### config.mk
export PLATFORM = asap7
export DESIGN_NAME = wishbone_byte_framer
export DESIGN_NICKNAME = d
export VERILOG_FILES = /design/src/rtl/wb_framer_pkg.sv /design/src/rtl/response_serializer.sv /design/src/rtl/wishbone_byte_framer.sv
export SDC_FILE = /design/constraint.sdc
export NUM_CORES = 1
export LEC_CHECK = 0
export BUFFER_PORTS_ARGS = -buffer_cell BUFx2_ASAP7_75t_R
export CORE_ASPECT_RATIO = 1.2
export CORE_MARGIN = 1.2
export CORE_UTILIZATION = 43
export CORNER = TC
export CTS_CLUSTER_DIAMETER = 30
export DETAILED_ROUTE_END_ITERATION = 7
export PLACE_DENSITY = 0.62
export SYNTH_ARGS = -nofsm -noshare
export SYNTH_HDL_FRONTEND = slang
export SYNTH_SLANG_ARGS = --single-unit
export TNS_END_PERCENT = 30
### constraint.sdc
# times in ps, capacitances in fF
create_clock -name clk -period 2110 [get_ports clk]
set_input_delay 105.5 -clock clk [delete_from_list [all_inputs] [get_ports clk]]
set_output_delay 105.5 -clock clk [all_outputs]
set_load 3 [all_outputs]
### src/rtl/wb_framer_pkg.sv
// Shared constants and state encodings for the Wishbone byte framer.
//   CMD_SYNC_DEFAULT / RSP_SYNC_DEFAULT : default frame marker bytes
//   FRAME_BODY_BYTES                    : bytes following the marker in every frame
//   rx_state_e / tx_state_e             : parser and serializer state encodings
package wb_framer_pkg;

    localparam logic [7:0]  CMD_SYNC_DEFAULT = 8'hCD;
    localparam logic [7:0]  RSP_SYNC_DEFAULT = 8'hDC;
    localparam int unsigned FRAME_BODY_BYTES = 12;
    localparam int unsigned FRAME_BODY_BITS  = FRAME_BODY_BYTES * 8;
    localparam logic [3:0]  LAST_BODY_IDX    = 4'(FRAME_BODY_BYTES - 1);

    typedef enum logic [1:0] {
        RxSync,
        RxBody,
        RxIssue
    } rx_state_e;

    typedef enum logic [1:0] {
        TxIdle,
        TxMark,
        TxBody
    } tx_state_e;

endpackage

### src/rtl/response_serializer.sv
// Captures one master response and serializes it as a framed byte stream:
// marker byte, then status, address, data, each MSB first.
//   out_en/out_status/out_address/out_data : single-cycle response from the master
//   out_ready                              : high while idle (a response can be captured)
//   tx_byte/tx_valid/tx_ready              : byte stream to the host, valid/ready handshake
module response_serializer
    import wb_framer_pkg::*;
#(
    parameter logic [7:0] RSP_SYNC = RSP_SYNC_DEFAULT
) (
    input  logic        clk,
    input  logic        rst,
    input  logic        out_en,
    input  logic [31:0] out_status,
    input  logic [31:0] out_address,
    input  logic [31:0] out_data,
    output logic        out_ready,
    output logic [7:0]  tx_byte,
    output logic        tx_valid,
    input  logic        tx_ready
);

    tx_state_e                  state_q, state_d;
    logic [FRAME_BODY_BITS-1:0] rsp_q, rsp_d;
    logic [3:0]                 idx_q, idx_d;
    logic [7:0]                 byte_q, byte_d;
    logic [3:0]                 sel;
    logic [7:0]                 body_byte;
    logic                       take;

    assign tx_valid  = (state_q != TxIdle);
    assign out_ready = (state_q == TxIdle);
    assign tx_byte   = byte_q;
    assign take      = tx_valid & tx_ready;

    // Index of the byte to present after the current one is taken; clamped so the
    // part-select never leaves the capture register on the final byte.
    always_comb begin
        sel = 4'd0;
        if (state_q == TxBody && idx_q != LAST_BODY_IDX) begin
            sel = idx_q + 4'd1;
        end
    end

    assign body_byte = rsp_q[(FRAME_BODY_BYTES - 1 - int'(sel)) * 8 +: 8];

    always_comb begin
        state_d = state_q;
        rsp_d   = rsp_q;
        idx_d   = idx_q;
        byte_d  = byte_q;
        unique case (state_q)
            TxIdle: begin
                if (out_en) begin
                    rsp_d   = {out_status, out_address, out_data};
                    byte_d  = RSP_SYNC;
                    state_d = TxMark;
                end
            end
            TxMark: begin
                if (take) begin
                    idx_d   = 4'd0;
                    byte_d  = body_byte;
                    state_d = TxBody;
                end
            end
            TxBody: begin
                if (take) begin
                    if (idx_q == LAST_BODY_IDX) begin
                        idx_d   = 4'd0;
                        byte_d  = 8'h00;
                        state_d = TxIdle;
                    end else begin
                        idx_d  = idx_q + 4'd1;
                        byte_d = body_byte;
                    end
                end
            end
            default: state_d = TxIdle;
        endcase
    end

    always_ff @(posedge clk or posedge rst) begin
        if (rst) begin
            state_q <= TxIdle;
            rsp_q   <= '0;
            idx_q   <= '0;
            byte_q  <= '0;
        end else begin
            state_q <= state_d;
            rsp_q   <= rsp_d;
            idx_q   <= idx_d;
            byte_q  <= byte_d;
        end
    end

endmodule

### src/rtl/wishbone_byte_framer.sv
// Byte-stream front end for wishbone_master. Parses marker-led 12-byte command frames
// from the host link into a one-cycle command strobe, and serializes master responses
// back to the host through response_serializer.
//   rx_byte/rx_valid/rx_ready       : host command bytes, valid/ready handshake
//   master_ready/in_ready           : master can take a command / one-cycle command strobe
//   in_command/in_address/in_data   : last parsed command words, held until the next frame
//   out_en/out_*/out_ready          : master response capture
//   tx_byte/tx_valid/tx_ready       : response bytes to the host
//   frame_error                     : one-cycle pulse when a partial frame times out
module wishbone_byte_framer
    import wb_framer_pkg::*;
#(
    parameter int unsigned IDLE_TIMEOUT = 1000,
    parameter logic [7:0]  CMD_SYNC     = CMD_SYNC_DEFAULT,
    parameter logic [7:0]  RSP_SYNC     = RSP_SYNC_DEFAULT
) (
    input  logic        clk,
    input  logic        rst,
    input  logic [7:0]  rx_byte,
    input  logic        rx_valid,
    output logic        rx_ready,
    input  logic        master_ready,
    output logic        in_ready,
    output logic [31:0] in_command,
    output logic [31:0] in_address,
    output logic [31:0] in_data,
    input  logic        out_en,
    input  logic [31:0] out_status,
    input  logic [31:0] out_address,
    input  logic [31:0] out_data,
    output logic        out_ready,
    output logic [7:0]  tx_byte,
    output logic        tx_valid,
    input  logic        tx_ready,
    output logic        frame_error
);

    localparam logic [15:0] TIMEOUT_LAST = 16'(IDLE_TIMEOUT - 1);

    rx_state_e                  rx_state_q, rx_state_d;
    logic [3:0]                 count_q, count_d;
    logic [FRAME_BODY_BITS-1:0] shift_q, shift_d;
    logic [FRAME_BODY_BITS-1:0] words_q, words_d;
    logic [FRAME_BODY_BITS-1:0] shifted;
    logic [15:0]                idle_q, idle_d;
    logic                       accept;

    assign rx_ready   = (rx_state_q != RxIssue);
    assign accept     = rx_valid & rx_ready;
    assign shifted    = {shift_q[FRAME_BODY_BITS-9:0], rx_byte};
    assign in_command = words_q[95:64];
    assign in_address = words_q[63:32];
    assign in_data    = words_q[31:0];

    always_comb begin
        rx_state_d  = rx_state_q;
        count_d     = count_q;
        shift_d     = shift_q;
        words_d     = words_q;
        idle_d      = idle_q;
        in_ready    = 1'b0;
        frame_error = 1'b0;
        unique case (rx_state_q)
            RxSync: begin
                idle_d = '0;
                if (accept && rx_byte == CMD_SYNC) begin
                    count_d    = 4'd0;
                    rx_state_d = RxBody;
                end
            end
            RxBody: begin
                // An accepted byte beats a timeout landing on the same cycle.
                if (accept) begin
                    shift_d = shifted;
                    count_d = count_q + 4'd1;
                    idle_d  = '0;
                    if (count_q == LAST_BODY_IDX) begin
                        words_d    = shifted;
                        rx_state_d = RxIssue;
                    end
                end else if (idle_q == TIMEOUT_LAST) begin
                    frame_error = 1'b1;
                    idle_d      = '0;
                    rx_state_d  = RxSync;
                end else begin
                    idle_d = idle_q + 16'd1;
                end
            end
            RxIssue: begin
                idle_d = '0;
                if (master_ready) begin
                    in_ready   = 1'b1;
                    rx_state_d = RxSync;
                end
            end
            default: rx_state_d = RxSync;
        endcase
    end

    always_ff @(posedge clk or posedge rst) begin
        if (rst) begin
            rx_state_q <= RxSync;
            count_q    <= '0;
            shift_q    <= '0;
            words_q    <= '0;
            idle_q     <= '0;
        end else begin
            rx_state_q <= rx_state_d;
            count_q    <= count_d;
            shift_q    <= shift_d;
            words_q    <= words_d;
            idle_q     <= idle_d;
        end
    end

    response_serializer #(
        .RSP_SYNC (RSP_SYNC)
    ) u_response_serializer (
        .clk         (clk),
        .rst         (rst),
        .out_en      (out_en),
        .out_status  (out_status),
        .out_address (out_address),
        .out_data    (out_data),
        .out_ready   (out_ready),
        .tx_byte     (tx_byte),
        .tx_valid    (tx_valid),
        .tx_ready    (tx_ready)
    );

endmodule

### asap7_excerpts/config.mk
# From asap7/config.mk (excerpt)
# The design's config.mk overrides what is set with ?=.
export DONT_USE_CELLS          = *x1p*_ASAP7* *xp*_ASAP7*
export DONT_USE_CELLS          += SDF* ICG*
export PLACE_DENSITY ?= 0.60
export MIN_ROUTING_LAYER       ?= M2
export MIN_CLK_ROUTING_LAYER   ?= M4
export MAX_ROUTING_LAYER       ?= M7
### asap7_excerpts/tech.lef
# From asap7/lef/asap7_tech_1x_201209.lef (excerpt)
LAYER M2
  TYPE ROUTING ;
  DIRECTION HORIZONTAL ;
  WIDTH 0.018 ;
  PITCH 0.045 0.036 ;
END M2
LAYER M3
  TYPE ROUTING ;
  DIRECTION VERTICAL ;
  PITCH 0.036 ;
  WIDTH 0.018 ;
END M3
LAYER M4
  TYPE ROUTING ;
  DIRECTION HORIZONTAL ;
  PITCH 0.048 ;
  WIDTH 0.024 ;
END M4
LAYER M5
  TYPE ROUTING ;
  DIRECTION VERTICAL ;
  PITCH 0.048 ;
  WIDTH 0.024 ;
END M5
LAYER M6
  TYPE ROUTING ;
  DIRECTION HORIZONTAL ;
  PITCH 0.064 ;
  WIDTH 0.032 ;
END M6
LAYER M7
  TYPE ROUTING ;
  DIRECTION VERTICAL ;
  PITCH 0.064 ;
  WIDTH 0.032 ;
  TYPE ROUTING ;
  DIRECTION VERTICAL ;
END M7
# From asap7/lef/asap7sc7p5t_28_R_1x_220121a.lef (excerpt)
SITE asap7sc7p5t
  CLASS CORE ;
  SIZE 0.054 BY 0.270 ;
END asap7sc7p5t
### asap7_excerpts/setRC.tcl
# From asap7/setRC.tcl (excerpt)
# Resistance in kohm and capacitance in fF, per um of wire. Final timing uses extracted values instead.
set_layer_rc -layer M2 -resistance 4.62311E-02 -capacitance 1.84542E-01
set_layer_rc -layer M3 -resistance 3.63251E-02 -capacitance 1.53955E-01
set_layer_rc -layer M4 -resistance 2.03083E-02 -capacitance 1.89434E-01
set_layer_rc -layer M5 -resistance 1.93005E-02 -capacitance 1.71593E-01
set_layer_rc -layer M6 -resistance 1.18619E-02 -capacitance 1.76146E-01
set_layer_rc -layer M7 -resistance 1.25311E-02 -capacitance 1.47030E-01
set_wire_rc -signal -resistance 3.23151E-02 -capacitance 1.73323E-01
set_wire_rc -clock -resistance 5.13971E-02 -capacitance 1.44549E-01
### asap7_excerpts/cells.lib
/* Excerpt of the cell library that the flow read, with its values unchanged. Cells: for some kinds
   of gate, the type with the most total area after synthesis (run 1). It also covers part of the
   worst setup path after layout (run 1). Some of that path's arcs have their delay table, in full.
   The other tables are samples, cut to their first index points. Units and nominal conditions, the
   same in each file, are given once. Other cells, attributes and tables are omitted. */
/* asap7/lib/NLDM/asap7sc7p5t_AO_RVT_TT_nldm_211120.lib.gz */
library (asap7sc7p5t_AO_RVT_TT_nldm_211120) {
  delay_model : table_lookup;
  capacitive_load_unit (1,ff);
  leakage_power_unit : "1pW";
  time_unit : "1ps";
  voltage_unit : "1V";
  nom_temperature : 25;
  nom_voltage : 0.7;
  operating_conditions (PVT_0P7V_25C) {
    process : 1;
    temperature : 25;
    voltage : 0.7;
  }
  cell (AOI21x1_ASAP7_75t_R) {
    area : 0.11664;
    leakage_power () {
      value : 126.959;
    }
    pin (Y) {
      direction : output;
      function : "(!A1 * !B) + (!A2 * !B)";
    }
    pin (A1) {
      direction : input;
      capacitance : 1.11252;
    }
    pin (A2) {
      direction : input;
      capacitance : 0.963289;
    }
    pin (B) {
      direction : input;
      capacitance : 1.13437;
    }
  }
}
/* asap7/lib/NLDM/asap7sc7p5t_INVBUF_RVT_TT_nldm_220122.lib.gz */
library (asap7sc7p5t_INVBUF_RVT_TT_nldm_211120) {
  lu_table_template (delay_template_7x7_x1) {
    variable_1 : input_net_transition;
    variable_2 : total_output_net_capacitance;
  }
  cell (BUFx2_ASAP7_75t_R) {
    area : 0.0729;
    pin (Y) {
      direction : output;
      function : "A";
      timing () {
        related_pin : "A";
        timing_sense : positive_unate;
        timing_type : combinational;
        cell_rise (delay_template_7x7_x1) {
          index_1 ("5, 10, 20, 40, 80, 160, 320");
          index_2 ("1.44, 2.88, 5.76, 11.52, 23.04, 46.08, 92.16");
          values ( \
            "17.1391, 20.4947, 26.5415, 38.1179, 60.9729, 106.576, 197.685", \
            "18.9382, 22.2233, 28.3809, 39.8884, 62.7182, 108.327, 199.436", \
            "22.2077, 25.515, 31.5351, 43.0399, 65.9169, 111.526, 202.637", \
            "27.6291, 31.04, 37.1229, 48.6769, 71.4952, 117.088, 208.215", \
            "34.9755, 38.488, 44.615, 56.2311, 79.1033, 124.755, 215.846", \
            "44.65, 48.4698, 54.6971, 66.3408, 89.2373, 135.164, 226.117", \
            "56.8816, 61.3067, 67.9985, 79.7046, 102.412, 148.057, 239.265" \
          );
        }
      }
    }
    pin (A) {
      direction : input;
      capacitance : 0.534279;
    }
  }
}
/* asap7/lib/NLDM/asap7sc7p5t_OA_RVT_TT_nldm_211120.lib.gz */
library (asap7sc7p5t_OA_RVT_TT_nldm_211120) {
  cell (OA21x2_ASAP7_75t_R) {
    area : 0.10206;
    leakage_power () {
      value : 177.822;
    }
    pin (Y) {
      direction : output;
      function : "(A1 * B) + (A2 * B)";
    }
    pin (A1) {
      direction : input;
      capacitance : 0.554684;
    }
    pin (A2) {
      direction : input;
      capacitance : 0.584891;
    }
    pin (B) {
      direction : input;
      capacitance : 0.572654;
    }
  }
}
/* asap7/lib/NLDM/asap7sc7p5t_SEQ_RVT_TT_nldm_220123.lib */
library (asap7sc7p5t_SEQ_RVT_TT_nldm_220123) {
  lu_table_template (delay_template_7x7) {
    variable_1 : input_net_transition;
    variable_2 : total_output_net_capacitance;
  }
  power_lut_template (passive_power_template_7x1) {
    variable_1 : input_transition_time;
  }
  cell (DFFASRHQNx1_ASAP7_75t_R) {
    area : 0.37908;
    leakage_power () {
      value : 288.555;
    }
    pin (QN) {
      direction : output;
      function : "IQN";
      timing () {
        related_pin : "CLK";
        timing_sense : non_unate;
        timing_type : rising_edge;
        cell_fall (delay_template_7x7) {
          index_1 ("5, 10, 20, 40, 80, 160, 320");
          index_2 ("0.72, 1.44, 2.88, 5.76, 11.52, 23.04, 46.08");
          values ( \
            "52.3163, 58.133, 67.2161, 80.6453, 102.26, 141.037, 216.121", \
            "54.0278, 59.8579, 68.9454, 82.3745, 103.994, 142.767, 217.848", \
            "57.3852, 63.2169, 72.3062, 85.7377, 107.359, 146.133, 221.215", \
            "63.0432, 68.8819, 77.9739, 91.4094, 113.046, 151.79, 226.828", \
            "71.2421, 77.1001, 86.1947, 99.6339, 121.274, 160.028, 235.072", \
            "82.509, 88.3227, 97.4044, 110.844, 132.466, 171.227, 246.26", \
            "97.6352, 103.419, 112.47, 125.896, 147.549, 186.348, 261.403" \
          );
        }
      }
    }
    pin (CLK) {
      direction : input;
      capacitance : 0.462899;
      internal_power () {
        when : "(!D * !RESETN * !SETN * !QN)";
        rise_power (passive_power_template_7x1) {
          index_1 ("5, 10, 20");
          values ( \
            "0.267014, 0.264108, 0.259228" \
          );
        }
      }
    }
    pin (D) {
      direction : input;
      capacitance : 0.561679;
    }
    pin (RESETN) {
      direction : input;
      capacitance : 0.73979;
    }
    pin (SETN) {
      direction : input;
      capacitance : 1.07945;
    }
    ff (IQN,IQNN) {
      clear : "!SETN";
      clocked_on : "CLK";
      next_state : "!D";
      preset : "!RESETN";
    }
  }
}
/* asap7/lib/NLDM/asap7sc7p5t_SIMPLE_RVT_TT_nldm_211120.lib.gz */
library (asap7sc7p5t_SIMPLE_RVT_TT_nldm_211120) {
  lu_table_template (delay_template_7x7_x1) {
    variable_1 : input_net_transition;
    variable_2 : total_output_net_capacitance;
  }
  cell (AND2x2_ASAP7_75t_R) {
    area : 0.08748;
    leakage_power () {
      value : 149.786;
    }
    pin (Y) {
      direction : output;
      function : "(A * B)";
    }
    pin (A) {
      direction : input;
      capacitance : 0.483326;
    }
    pin (B) {
      direction : input;
      capacitance : 0.526322;
    }
  }
  cell (AND5x1_ASAP7_75t_R) {
    area : 0.11664;
    pin (Y) {
      direction : output;
      function : "(A * B * C * D * E)";
      timing () {
        related_pin : "E";
        timing_sense : positive_unate;
        timing_type : combinational;
        cell_rise (delay_template_7x7_x1) {
          index_1 ("5, 10, 20, 40, 80, 160, 320");
          index_2 ("5.76, 11.52, 23.04, 46.08, 92.16, 184.32, 368.64");
          values ( \
            "60.6385, 84.1885, 129.857, 220.712, 402.285, 765.358, 1491.16", \
            "61.6169, 85.1596, 130.832, 221.673, 403.258, 766.331, 1492.13", \
            "63.2084, 86.7433, 132.407, 223.264, 404.848, 767.922, 1493.72", \
            "65.7611, 89.3145, 134.986, 225.854, 407.423, 770.498, 1496.3", \
            "69.8445, 93.4479, 139.169, 230.035, 411.609, 774.541, 1500.48", \
            "75.2529, 99.0913, 145.077, 236.026, 417.502, 780.467, 1506.36", \
            "82.703, 106.835, 152.879, 243.945, 425.784, 788.803, 1514.52" \
          );
        }
      }
    }
    pin (A) {
      direction : input;
      capacitance : 0.515454;
    }
    pin (B) {
      direction : input;
      capacitance : 0.467662;
    }
    pin (C) {
      direction : input;
      capacitance : 0.466734;
    }
    pin (D) {
      direction : input;
      capacitance : 0.468173;
    }
    pin (E) {
      direction : input;
      capacitance : 0.505024;
    }
  }
  cell (NAND2x1_ASAP7_75t_R) {
    area : 0.08748;
    leakage_power () {
      value : 91.2355;
    }
    pin (Y) {
      direction : output;
      function : "(!A) + (!B)";
    }
    pin (A) {
      direction : input;
      capacitance : 0.990183;
    }
    pin (B) {
      direction : input;
      capacitance : 0.990331;
    }
  }
}
Use of the excerpt's cells after synthesis (run 1)
Instances and area: DFFASRHQNx1 (count 316, area of all instances 119.789 um2); OA21x2 (count 220, area of all instances 22.453 um2); NAND2x1 (count 210, area of all instances 18.371 um2); AOI21x1 (count 82, area of all instances 9.564 um2); AND2x2 (count 92, area of all instances 8.048 um2); BUFx2 (count 74, area of all instances 5.395 um2); AND5x1 (count 3, area of all instances 0.350 um2); types not in the excerpt (23) (count 298, area of all instances 25.734 um2); all cells (count 1295, area of all instances 209.704 um2).

Cell delays on the worst setup path of the routed design (run 1)
With extracted wires. A load is pins plus wire; the timer also models wire resistance, so a delay can differ from the table's value at that load.

Path type: reg-to-output. Clock arrival at the launching flip-flop: 88.4 ps.

Arcs: DFFASRHQNx1 (pins CLK to QN, edges rise to fall, wire delay to the input 0.0 ps, input transition 17.3 ps, fanout 6, load capacitance 5.56 fF, arc delay 83.4 ps, output arrival 171.8 ps); NOR2x1 (pins A to Y, edges fall to rise, wire delay to the input 0.8 ps, input transition 57.2 ps, fanout 1, load capacitance 1.22 fF, arc delay 21.5 ps, output arrival 194.2 ps); AND5x1 (pins E to Y, edges rise to rise, wire delay to the input 0.2 ps, input transition 25.0 ps, fanout 1, load capacitance 0.76 fF, arc delay 43.4 ps, output arrival 237.8 ps); AND4x1 (pins B to Y, edges rise to rise, wire delay to the input 0.1 ps, input transition 17.2 ps, fanout 2, load capacitance 1.77 fF, arc delay 36.3 ps, output arrival 274.1 ps); AND2x2 (pins B to Y, edges rise to rise, wire delay to the input 0.2 ps, input transition 24.0 ps, fanout 1, load capacitance 0.73 fF, arc delay 23.3 ps, output arrival 297.7 ps); BUFx2 (pins A to Y, edges rise to rise, wire delay to the input 0.1 ps, input transition 9.3 ps, fanout 1, load capacitance 3.21 fF, arc delay 22.6 ps, output arrival 320.3 ps).

Data arrival time: 320.6 ps. Required time: 2004.5 ps. Path slack: 1683.9 ps.

==> summary.log, run 1 <==
[outcome] outcome complete, no violations
[placement] hpwl dp 3110 um
[sta] max-slew violation total from the final report 0
[die] starting density of the core 43.4%
[global_routing] overall overflow remaining after global route 0
[clock_network] Num CTS Buffers 18
[die] die width 22.6 um
[clock_network] CTS tree built
[routing] routed length per placed instance 2.31 um
[global_routing] via count of the first global-routing pass 12400
[clock_network] clock transition time at the flip-flop clock pins of the worst setup and hold paths 17 ps
[routing] detailed-route wire length 4550 um
[critical_path] crit end category primary output
[synthesis] predominant post-synthesis flop cell DFFASRHQNx1_ASAP7_75t_R
[power] leakage dissipation 170 nW
[critical_path] Critical Path Start Type register
[placement] total placed instance area 240 um^2
[synthesis] cell type with the highest aggregate area in the netlist DFFASRHQNx1_ASAP7_75t_R
[synthesis] number of flip-flops and latches in the synthesized netlist 316
[synthesis] count of different cell masters after synthesis 30
[sta] setup clock skew after layout 9.09 ps
[power] Power Density 2250 nW/um^2
[placement] routability congestion estimate from global placement 0.551
[synthesis] share of synthesized registers carrying an async set or reset 100%
[die] total I/O pin count 219
[critical_path] maximum fanout along the worst path 6
[sta] sum of negative setup slack 0 ps
[sta] final number of setup-violating endpoints 0
[synthesis] cell area after synthesis 210 um^2
[sta] Slew @ Worst Pin 306 ps
[sta] final clock period utilization by the worst path 20.2%
[finish] Finished Cell Area 248 um^2
[routing] remaining antenna violation count 0
[clock_network] clock insertion delay at the later pin of the skew report 90 ps
[finish] share of post-route cells with drive strength above 1 35.7%
[clock_network] clock buffer depth 3
[sta] Final min period 426 ps
[sta] relative slew slack 4.40%
[die] area enclosed by the die boundary 600 um^2
[sta] fmax 2350 MHz
[sta] number of hold violations in the final report 0
[synthesis] cell count after synthesis 1295
[die] placeable core region 483 um^2
[critical_path] data arrival time at the worst-slack endpoint 321 ps
[clock_network] buffer cell driving the clock tree root BUFx8_ASAP7_75t_R
[synthesis] average instance area after synthesis 0.162 um^2
[routing] detailed-route vias per instance 7.00
[synthesis] yosys synthesis warning count 1
[routing] number of design-rule violations left by the first detailed-router iteration 383
[routing] DRC violation count after routing 0
[routing] DRT Pass-1 Iters 4
[global_routing] pin count of the biggest net entering global routing 197
[clock_network] CTS Sinks 316
[clock_network] cells resized by post-CTS repair 0
[finish] antenna diode count 0
[flow_run] Maximum Capacitance Violations 0
[global_routing] first-pass GRT wire length 7050 um
[global_routing] Total GRT Usage 9.03%
[placement] number of port buffers 218
[synthesis] sequential fraction of the synthesis area 57.1%
[worst_hold_path] type of the tightest min-delay check in2reg
[routing] overall via count from detail_route 13800
[die] number of rows in the core area 89
[finish] Synth-to-Final Area Change 18.0%
[finish] layout net count 1889
[finish] top library cells by usage in the layout, fill and taps aside DFFASRHQNx1_ASAP7_75t_R, TIEHIx1_ASAP7_75t_R, OA21x2_ASAP7_75t_R, BUFx2_ASAP7_75t_R, NAND2x1_ASAP7_75t_R
[sta] setup repair after global routing missed its margin false
[die] DIE HEIGHT 26.6 um
[critical_path] type of the worst setup path reg2out
[critical_path] Worst Path Required 2005 ps
[synthesis] top cells by area, synth DFFASRHQNx1_ASAP7_75t_R, OA21x2_ASAP7_75t_R, NAND2x1_ASAP7_75t_R, AOI21x1_ASAP7_75t_R, AND2x2_ASAP7_75t_R
[synthesis] area share of the largest cell type after synthesis 57.1%
[clock_network] CTS H-tree lvls 1
[clock_network] buffer count from post-CTS setup fixing 0
[power] peak supply drop 0.00181 V
[clock_network] hold buffer count at CTS 0
## logic make-up (layout without fill, tap and decap cells)
logic type / after synthesis / count (layout) / share of synthesized area [%]
AND/OR/NAND/NOR: 373 / 373 / 15.7
XOR/XNOR: 6 / 6 / 0.459
other: 1 / 316 / 0.0209
buffers and inverters: 207 / 386 / 5.46
flip-flops: 316 / 316 / 57.1
AO/OA/AOI/OAI: 392 / 392 / 21.2
## per-layer routing
metal | vias up | track usage [%] | wire (um)
M7 | - | 0 | 0
M6 | 0 | 0 | 0
M4 | 140 | 2.13 | 401
M1 | 4919 | - | -
M3 | 717 | 18.4 | 2260
M5 | 0 | 2.09 | 154
M2 | 7992 | 21.6 | 1740
## cell usage after synthesis (6+ instances only)
cell and n:
OAI21x1_ASAP7_75t_R 11, OR4x1_ASAP7_75t_R 6, NAND2x1_ASAP7_75t_R 210, BUFx2_ASAP7_75t_R 74
NOR2x1_ASAP7_75t_R 6, OA21x2_ASAP7_75t_R 220, AOI21x1_ASAP7_75t_R 82, AND3x1_ASAP7_75t_R 18
AO21x1_ASAP7_75t_R 16, AND4x1_ASAP7_75t_R 6, INVx1_ASAP7_75t_R 127, OR2x2_ASAP7_75t_R 7
OA222x2_ASAP7_75t_R 22, AND2x2_ASAP7_75t_R 92, DFFASRHQNx1_ASAP7_75t_R 316, OR3x1_ASAP7_75t_R 22
OA22x2_ASAP7_75t_R 30
## path summary, 6_finish.rpt
path / start / endpoint / slack [ps] / cells past startpoint
setup / recovery: idle_q[8]$_DFFE_PP0P_ / frame_error / 1684 / 5
hold / removal: master_ready / rx_state_q[1]$_DFFE_PP0P_ / 28 / 2
setup reg to reg: u_response_serializer.state_q[1]$_DFFE_PP0P_ / u_response_serializer.tx_byte[6]$_DFFE_PP0P_ / 1691 / 5
hold reg to reg: u_response_serializer.tx_byte[5]$_DFFE_PP0P_ / u_response_serializer.tx_byte[5]$_DFFE_PP0P_ / 56 / 1
max in group asynchronous: rst / words_q[68]$_DFFE_PP0P_ / 1730 / 4
min in group asynchronous: rst / words_q[8]$_DFFE_PP0P_ / 48 / 2
## area by class of cell
| cell class | instances | area, um^2 |
|---|---|---|
| tie cells | 316 | 13.8 |
| inverters | 128 | 5.66 |
| clock buffers | 26 | 6.71 |
| fillers | 2540 | 235 |
| multi-input cells | 771 | 78.4 |
| flip-flops and latches | 316 | 120 |
| well taps | 178 | 5.19 |
| clock inverters | 4 | 0.612 |
| repair buffers | 228 | 17.4 |
## worst max-delay path: stages, from the launching register on
cell                     delay, ps
DFFASRHQNx1_ASAP7_75t_R         83
NOR2x1_ASAP7_75t_R              22
AND5x1_ASAP7_75t_R              43
AND4x1_ASAP7_75t_R              36
AND2x2_ASAP7_75t_R              23
BUFx2_ASAP7_75t_R               23
## where the power goes
part           total (W)  internal [W]  switching [W]
clock           0.000129     0.0000672      0.0000621
sequential      0.000247      0.000214      0.0000325
combinational   0.000182     0.0000933      0.0000881
total           0.000558      0.000375       0.000183
## stage by stage
step	instances	setup WS, ps	util, %	hold WS [ps]	total power (W)
after global placement	1936	1688	49.7	57.0	0.000431
after global routing	1967	1674	51.3	23.6	0.000576
after floorplan	1610	1128	-	55.1	0.000406
after detailed placement	1936	1684	49.7	57.5	0.000432
final	1967	1684	51.3	28.0	0.000558
after CTS	1966	1680	51.2	24.1	0.000560
## sequential cells by signal, summed over array words and instances (netlist names)
name / count
words_q: 96
shift_q: 88
u_response_serializer.tx_byte: 8
u_response_serializer.rsp_q: 96
count_q: 4
u_response_serializer.idx_q: 4
u_response_serializer.state_q: 2
idle_q: 16
rx_state_q: 2
No activity file was read; power rests on OpenSTA's default activity.
==> run 2, diff against run 1 <==
--- a/config.mk
+++ b/config.mk
@@ -5,6 +5,7 @@
 export SDC_FILE = /design/constraint.sdc
 export NUM_CORES = 1
 export LEC_CHECK = 0
+export ABC_AREA = 1
 export BUFFER_PORTS_ARGS = -buffer_cell BUFx2_ASAP7_75t_R
 export CORE_ASPECT_RATIO = 1.2
 export CORE_MARGIN = 1.2
==> constraint.sdc (replaced) <==
# times in ps, capacitances in fF
create_clock -name clk -period 418 [get_ports clk]
set_input_delay 20.9 -clock clk [delete_from_list [all_inputs] [get_ports clk]]
set_output_delay 20.9 -clock clk [all_outputs]
set_load 3 [all_outputs]
==> summary.log, run 2 <==
[die] total I/O pin count 219
[synthesis] predominant post-synthesis flop cell DFFASRHQNx1_ASAP7_75t_R
[synthesis] cell count after synthesis 1495
[placement] hpwl dp 3570 um
[clock_network] clock insertion delay at the later pin of the skew report 90 ps
[clock_network] Num CTS Buffers 19
[routing] DRC violation count after routing 0
[sta] fmax 2680 MHz
[sta] setup clock skew after layout 8.76 ps
[routing] DRT Pass-1 Iters 4
[critical_path] Critical Path Slowest Stage Cell DFFASRHQNx1_ASAP7_75t_R
[sta] final number of setup-violating endpoints 0
[synthesis] area share of the largest cell type after synthesis 54.6%
[finish] antenna diode count 0
[worst_hold_path] hold-critical path depth 5
[clock_network] clock transition time at the flip-flop clock pins of the worst setup and hold paths 18 ps
[synthesis] cell type with the highest aggregate area in the netlist DFFASRHQNx1_ASAP7_75t_R
[global_routing] Total GRT Usage 10.1%
[sta] Final min period 374 ps
[power] leakage dissipation 201 nW
[global_routing] overall overflow remaining after global route 0
[routing] number of design-rule violations left by the first detailed-router iteration 320
[global_routing] via count of the first global-routing pass 15700
[synthesis] number of flip-flops and latches in the synthesized netlist 316
[synthesis] top cells by area, synth DFFASRHQNx1_ASAP7_75t_R, AO21x1_ASAP7_75t_R, NOR2x1_ASAP7_75t_R, INVx1_ASAP7_75t_R, OAI21x1_ASAP7_75t_R
[outcome] outcome complete, no violations
[synthesis] leading cell type by number of instances after synthesis AO21x1_ASAP7_75t_R
[die] placeable core region 506 um^2
[sta] number of hold violations in the final report 0
[routing] overall via count from detail_route 16400
[critical_path] type of the worst setup path reg2reg
[die] starting density of the core 43.4%
[power] peak supply drop 0.00566 V
[power] total power consumption of the routed design 0.00340 W
[critical_path] Critical Path Start Type register
[die] DIE HEIGHT 27.1 um
[sta] max-slew violation total from the final report 0
[critical_path] number of cells on the worst reg-to-reg path 6
[sta] relative slew slack 24.5%
[sta] setup repair after global routing missed its margin false
[routing] detailed-route wire length 5290 um
[clock_network] CTS tree built
[synthesis] count of different cell masters after synthesis 35
[placement] routability congestion estimate from global placement 0.571
[clock_network] cells resized by post-CTS repair 0
[critical_path] crit end category register
[sta] sum of negative setup slack 0 ps
[synthesis] average instance area after synthesis 0.147 um^2
[finish] Synth-to-Final Area Change 31.9%
[synthesis] yosys synthesis warning count 1
[finish] top library cells by usage in the layout, fill and taps aside BUFx2_ASAP7_75t_R, AO21x1_ASAP7_75t_R, DFFASRHQNx1_ASAP7_75t_R, TIEHIx1_ASAP7_75t_R, NOR2x1_ASAP7_75t_R
[finish] registers with the highest flip-flop counts u_response_serializer.rsp_q x96, words_q x96, shift_q x88
[critical_path] Cell Chain, Critical Path INVx1, AND3x1, INVx3, BUFx6f, NOR2x1, AO21x1
[finish] leading cell type in the layout, fill and taps excluded BUFx2_ASAP7_75t_R
[power] Power Density 11700 nW/um^2
[global_routing] first-pass GRT wire length 8310 um
[die] number of rows in the core area 91
[clock_network] buffer cell driving the clock tree root BUFx8_ASAP7_75t_R
[synthesis] commonest cells in the netlist AO21x1_ASAP7_75t_R, DFFASRHQNx1_ASAP7_75t_R, NOR2x1_ASAP7_75t_R, INVx1_ASAP7_75t_R, BUFx2_ASAP7_75t_R
[placement] number of port buffers 218
[clock_network] buffer count from post-CTS setup fixing 0
[die] area enclosed by the die boundary 625 um^2
[critical_path] Worst Path Required 486 ps
[sta] final clock period utilization by the worst path 89.4%
[finish] layout net count 2520
[critical_path] data arrival time at the worst-slack endpoint 442 ps
[synthesis] sequential fraction of the synthesis area 54.6%
[flow_run] Maximum Capacitance Violations 0
[clock_network] CTS H-tree lvls 1
[critical_path] maximum fanout along the worst path 27
[finish] share of post-route cells with drive strength above 1 31.2%
[routing] routed length per placed instance 2.03 um
[critical_path] critical path's largest stage delay 82 ps
[die] die width 23.0 um
[finish] utilization after layout 57.3%
[global_routing] pin count of the biggest net entering global routing 108
[routing] detailed-route vias per instance 6.31
[clock_network] CTS Sinks 316
[synthesis] share of synthesized registers carrying an async set or reset 100%
[worst_hold_path] type of the tightest min-delay check in2reg
[routing] remaining antenna violation count 0
[sta] Slew @ Worst Pin 242 ps
[clock_network] clock buffer depth 3
[clock_network] hold buffer count at CTS 415
[synthesis] cell area after synthesis 219 um^2
run 2: cell count changes after synthesis, sizes merged, moves of 39 or more:
| cell | delta |
|---|---|
| AND2 | -80 |
| OA21 | -209 |
| OAI21 | +39 |
| NAND2 | -157 |
| AO21 | +313 |
| INV | +77 |
| NOR2 | +282 |
| AOI21 | -45 |
run 2: path summary, 6_finish.rpt:
path / startpoint / end / slack (ps)
worst min register to register: shift_q[77]$_DFFE_PP0P_ / shift_q[85]$_DFFE_PP0P_ / 65
worst min-delay path: out_status[1] / u_response_serializer.rsp_q[65]$_DFFE_PP0P_ / 5
max in group asynchronous: rst / u_response_serializer.rsp_q[86]$_DFFE_PP0P_ / 233
min in group asynchronous: rst / shift_q[65]$_DFFE_PP0P_ / 10
worst max register to register: rx_state_q[0]$_DFFE_PP0P_ / shift_q[22]$_DFFE_PP0P_ / 44
worst max-delay path: rx_state_q[0]$_DFFE_PP0P_ / shift_q[22]$_DFFE_PP0P_ / 44
run 2: per-layer routing:
| layer | GRT usage [%] | routed length, um | up-vias |
|---|---|---|---|
| M2 | 21.6 | 1840 | 9221 |
| M5 | 1.84 | 139 | 0 |
| M3 | 23.4 | 2910 | 815 |
| M1 | - | - | 6272 |
| M6 | 0 | 0 | 0 |
| M7 | 0 | 0 | - |
| M4 | 2.01 | 397 | 140 |
run 2: where the power goes:
| part | internal [W] | switching [W] |
|---|---|---|
| combinational | 0.000653 | 0.000662 |
| clock | 0.000340 | 0.000334 |
| sequential | 0.00113 | 0.000274 |
| total | 0.00213 | 0.00127 |
run 2: final cells by class:
| type | instances | area (um^2) |
|---|---|---|
| fill | 2587 | 216 |
| sequential | 316 | 120 |
| multi-input combinational | 888 | 83.8 |
| timing repair buffer | 664 | 49.7 |
| tie | 316 | 13.8 |
| inverter | 205 | 9.26 |
| clock buffer | 24 | 6.49 |
| tap | 182 | 5.31 |
| clock inverter | 10 | 1.24 |
run 2: worst max-delay path, delay by kind of cell (launching register included):
kind                   cells  cell delay (ps)
flip-flops                 1               82
buffers and inverters      3              142
AND/OR/NAND/NOR            2               88
AO/OA/AOI/OAI              1               18
run 2: cell families (layout without fill, tap and decap cells):
group | Yosys count | after routing | share of synthesized area, %
and+or+nand+nor | 440 | 440 | 18.5
DFF | 316 | 316 | 54.6
AOI/OAI and AO/OA | 444 | 444 | 19.4
xor gates and xnor gates | 4 | 4 | 0.292
other | 1 | 316 | 0.0199
buffers and inverters | 290 | 903 | 7.22
run 2: stage by stage:
| stage | setup slack [ps] | area, um^2 | cells | hold WS [ps] |
|---|---|---|---|---|
| finish | 44.4 | 289 | 2605 | 5.02 |
| global route | 35.1 | 289 | 2605 | 0.404 |
| CTS | 51.9 | 288 | 2597 | 0.240 |
| detailed placement | 59.0 | 250 | 2148 | 38.0 |
| global placement | 64.1 | 250 | 2148 | 37.8 |
| floorplan | 115 | 233 | 1810 | 17.3 |
==> run 3, diff against run 2 <==
--- a/config.mk
+++ b/config.mk
@@ -7,7 +7,7 @@
 export LEC_CHECK = 0
 export ABC_AREA = 1
 export BUFFER_PORTS_ARGS = -buffer_cell BUFx2_ASAP7_75t_R
-export CORE_ASPECT_RATIO = 1.2
+export CORE_ASPECT_RATIO = 1.25
 export CORE_MARGIN = 1.2
 export CORE_UTILIZATION = 43
 export CORNER = TC
==> summary.log, run 3 (synthesized netlist as in run 2, its figures left out) <==
[clock_network] clock transition time at the flip-flop clock pins of the worst setup and hold paths 20 ps
[sta] fmax 2450 MHz
[critical_path] crit end category register
[power] leakage dissipation 197 nW
[clock_network] CTS H-tree lvls 1
[clock_network] CTS tree built
[sta] Slew @ Worst Pin 385 ps
[critical_path] number of cells on the worst reg-to-reg path 5
[critical_path] maximum fanout along the worst path 193
[die] number of rows in the core area 92
[outcome] failing checks slew limit
[global_routing] via count of the first global-routing pass 15500
[worst_hold_path] type of the tightest min-delay check in2reg
[critical_path] data arrival time at the worst-slack endpoint 488 ps
[finish] top library cells by usage in the layout, fill and taps aside BUFx2_ASAP7_75t_R, AO21x1_ASAP7_75t_R, DFFASRHQNx1_ASAP7_75t_R, TIEHIx1_ASAP7_75t_R, NOR2x1_ASAP7_75t_R
[clock_network] clock buffer depth 3
[sta] number of hold violations in the final report 0
[sta] max-slew violation total from the final report 79
[routing] detailed-route wire length 5320 um
[worst_hold_path] worst min-delay path startpoint out_data[3]
[clock_network] buffer count from post-CTS setup fixing 0
[sta] setup repair after global routing missed its margin false
[finish] registers with the highest flip-flop counts u_response_serializer.rsp_q x96, words_q x96, shift_q x88
[die] DIE HEIGHT 27.7 um
[sta] smallest hold slack 2.07 ps
[routing] detailed-route vias per instance 6.40
[power] peak supply drop 0.00667 V
[clock_network] cells resized by post-CTS repair 0
[sta] final clock period utilization by the worst path 97.7%
[sta] setup clock skew after layout 9.11 ps
[critical_path] Critical Path Start Type register
[routing] remaining antenna violation count 0
[routing] DRC violation count after routing 0
[clock_network] Num CTS Buffers 18
[critical_path] type of the worst setup path reg2reg
[placement] number of port buffers 218
[critical_path] worst reg2reg path startpoint u_response_serializer.state_q[0]$_DFFE_PP0P_
[flow_run] Maximum Capacitance Violations 0
[worst_hold_path] WHS Endpoint u_response_serializer.rsp_q[3]$_DFFE_PP0P_
[finish] layout net count 2468
[sta] final number of setup-violating endpoints 0
[global_routing] first-pass GRT wire length 8300 um
[sta] Final min period 409 ps
[finish] share of post-route cells with drive strength above 1 29.7%
[die] total I/O pin count 219
[finish] antenna diode count 0
[die] starting density of the core 43.9%
[die] area enclosed by the die boundary 625 um^2
[critical_path] Reg-to-Reg End u_response_serializer.rsp_q[37]$_DFFE_PP0P_
[placement] DP Cell Count 2148
[clock_network] CTS Sinks 316
[routing] number of design-rule violations left by the first detailed-router iteration 459
[global_routing] pin count of the biggest net entering global routing 194
[routing] routed length per placed instance 2.09 um
[sta] sum of negative setup slack 0 ps
[global_routing] Total GRT Usage 10.2%
[finish] Synth-to-Final Area Change 29.8%
[critical_path] Worst Path Required 498 ps
[clock_network] hold buffer count at CTS 372
[clock_network] clock insertion delay at the later pin of the skew report 90 ps
[placement] hpwl dp 3730 um
[global_routing] overall overflow remaining after global route 0
[die] placeable core region 500 um^2
[power] Power Density 11800 nW/um^2
[outcome] outcome finished, violations left
[die] die width 22.6 um
[clock_network] buffer cell driving the clock tree root BUFx8_ASAP7_75t_R
[routing] DRT Pass-1 Iters 4
[routing] overall via count from detail_route 16400
[critical_path] setup slack, reg-to-reg 9 ps
[finish] leading cell type in the layout, fill and taps excluded BUFx2_ASAP7_75t_R
[placement] routability congestion estimate from global placement 0.642
[worst_hold_path] hold-critical path depth 5
[finish] final cell count without fillers 2553
[sta] relative slew slack -20.3%
## run 3: cell types whose count changed in the layout (fill, tap and decap cells not counted)
cell	previous run	this run
BUFx10_ASAP7_75t_R	5	3
BUFx8_ASAP7_75t_R	5	3
INVx5_ASAP7_75t_R	1	3
CKINVDCx6p67_ASAP7_75t_R	1	0
INVx8_ASAP7_75t_R	2	1
BUFx3_ASAP7_75t_R	15	11
BUFx2_ASAP7_75t_R	641	594
INVx4_ASAP7_75t_R	0	1
BUFx6f_ASAP7_75t_R	5	7
INVx6_ASAP7_75t_R	4	2
## run 3: area by class of cell
cell class              count  area (um^2)
repair buffers            613         46.0
clock buffers              22         6.01
flip-flops and latches    316          120
well taps                 184         5.37
clock inverters             9        0.802
inverters                 205         9.26
fillers                  2710          216
tie cells                 316         13.8
multi-input cells         888         83.8
## run 3: routing by layer
layer / wire length, um / global-route usage, % / vias to the layer above
M1: - / - / 6166
M2: 1840 / 21.7 / 9175
M3: 2890 / 23.3 / 860
M4: 415 / 2.10 / 149
M5: 179 / 2.20 / 0
M6: 0 / 0 / 0
M7: 0 / 0 / -
## run 3: through the flow
| step | utilization, % | area (um^2) | total power (W) | worst slack (ps) |
|---|---|---|---|---|
| finish | 56.9 | 285 | 0.00336 | 9.48 |
| global route | 56.9 | 285 | 0.00347 | 43.7 |
| CTS | 56.9 | 285 | 0.00336 | 78.1 |
| detailed placement | 50.1 | 251 | 0.00252 | 81.6 |
| global placement | 50.1 | 251 | 0.00251 | 85.9 |
| floorplan | - | 233 | 0.00234 | 115 |
## run 3: how the worst max path moves through the flow
| stage | startpoint | end | slack [ps] | depth (start not counted) |
|---|---|---|---|---|
| 5_1_grt | u_response_serializer.state_q[0]$_DFFE_PP0P_ | u_response_serializer.rsp_q[61]$_DFFE_PP0P_ | 44 | 5 |
| 2_1_floorplan | rst | count_q[0]$_DFFE_PP0P_ | 115 | 1 |
| 4_1_cts | u_response_serializer.state_q[0]$_DFFE_PP0P_ | u_response_serializer.tx_byte[5]$_DFFE_PP0P_ | 78 | 9 |
| 6_report | u_response_serializer.state_q[0]$_DFFE_PP0P_ | u_response_serializer.rsp_q[37]$_DFFE_PP0P_ | 9 | 5 |
| 3_5_place_dp | u_response_serializer.state_q[0]$_DFFE_PP0P_ | u_response_serializer.tx_byte[7]$_DFFE_PP0P_ | 82 | 9 |
| 3_3_place_gp | u_response_serializer.state_q[0]$_DFFE_PP0P_ | u_response_serializer.tx_byte[5]$_DFFE_PP0P_ | 86 | 9 |
## run 3: worst max-delay path, stage by stage (launching register included)
cell and delay [ps]:
DFFASRHQNx1_ASAP7_75t_R 87, AND3x1_ASAP7_75t_R 50, BUFx24_ASAP7_75t_R 49, NOR2x1_ASAP7_75t_R 41
AO21x1_ASAP7_75t_R 30, BUFx2_ASAP7_75t_R 21
## run 3: where the power goes
group	total, W	switching (W)	internal [W]	leakage, nW
Sequential	0.00143	0.000294	0.00113	50.7
Combinational	0.00130	0.000648	0.000654	136
Clock	0.000634	0.000321	0.000313	10.3
Total	0.00336	0.00126	0.00210	197
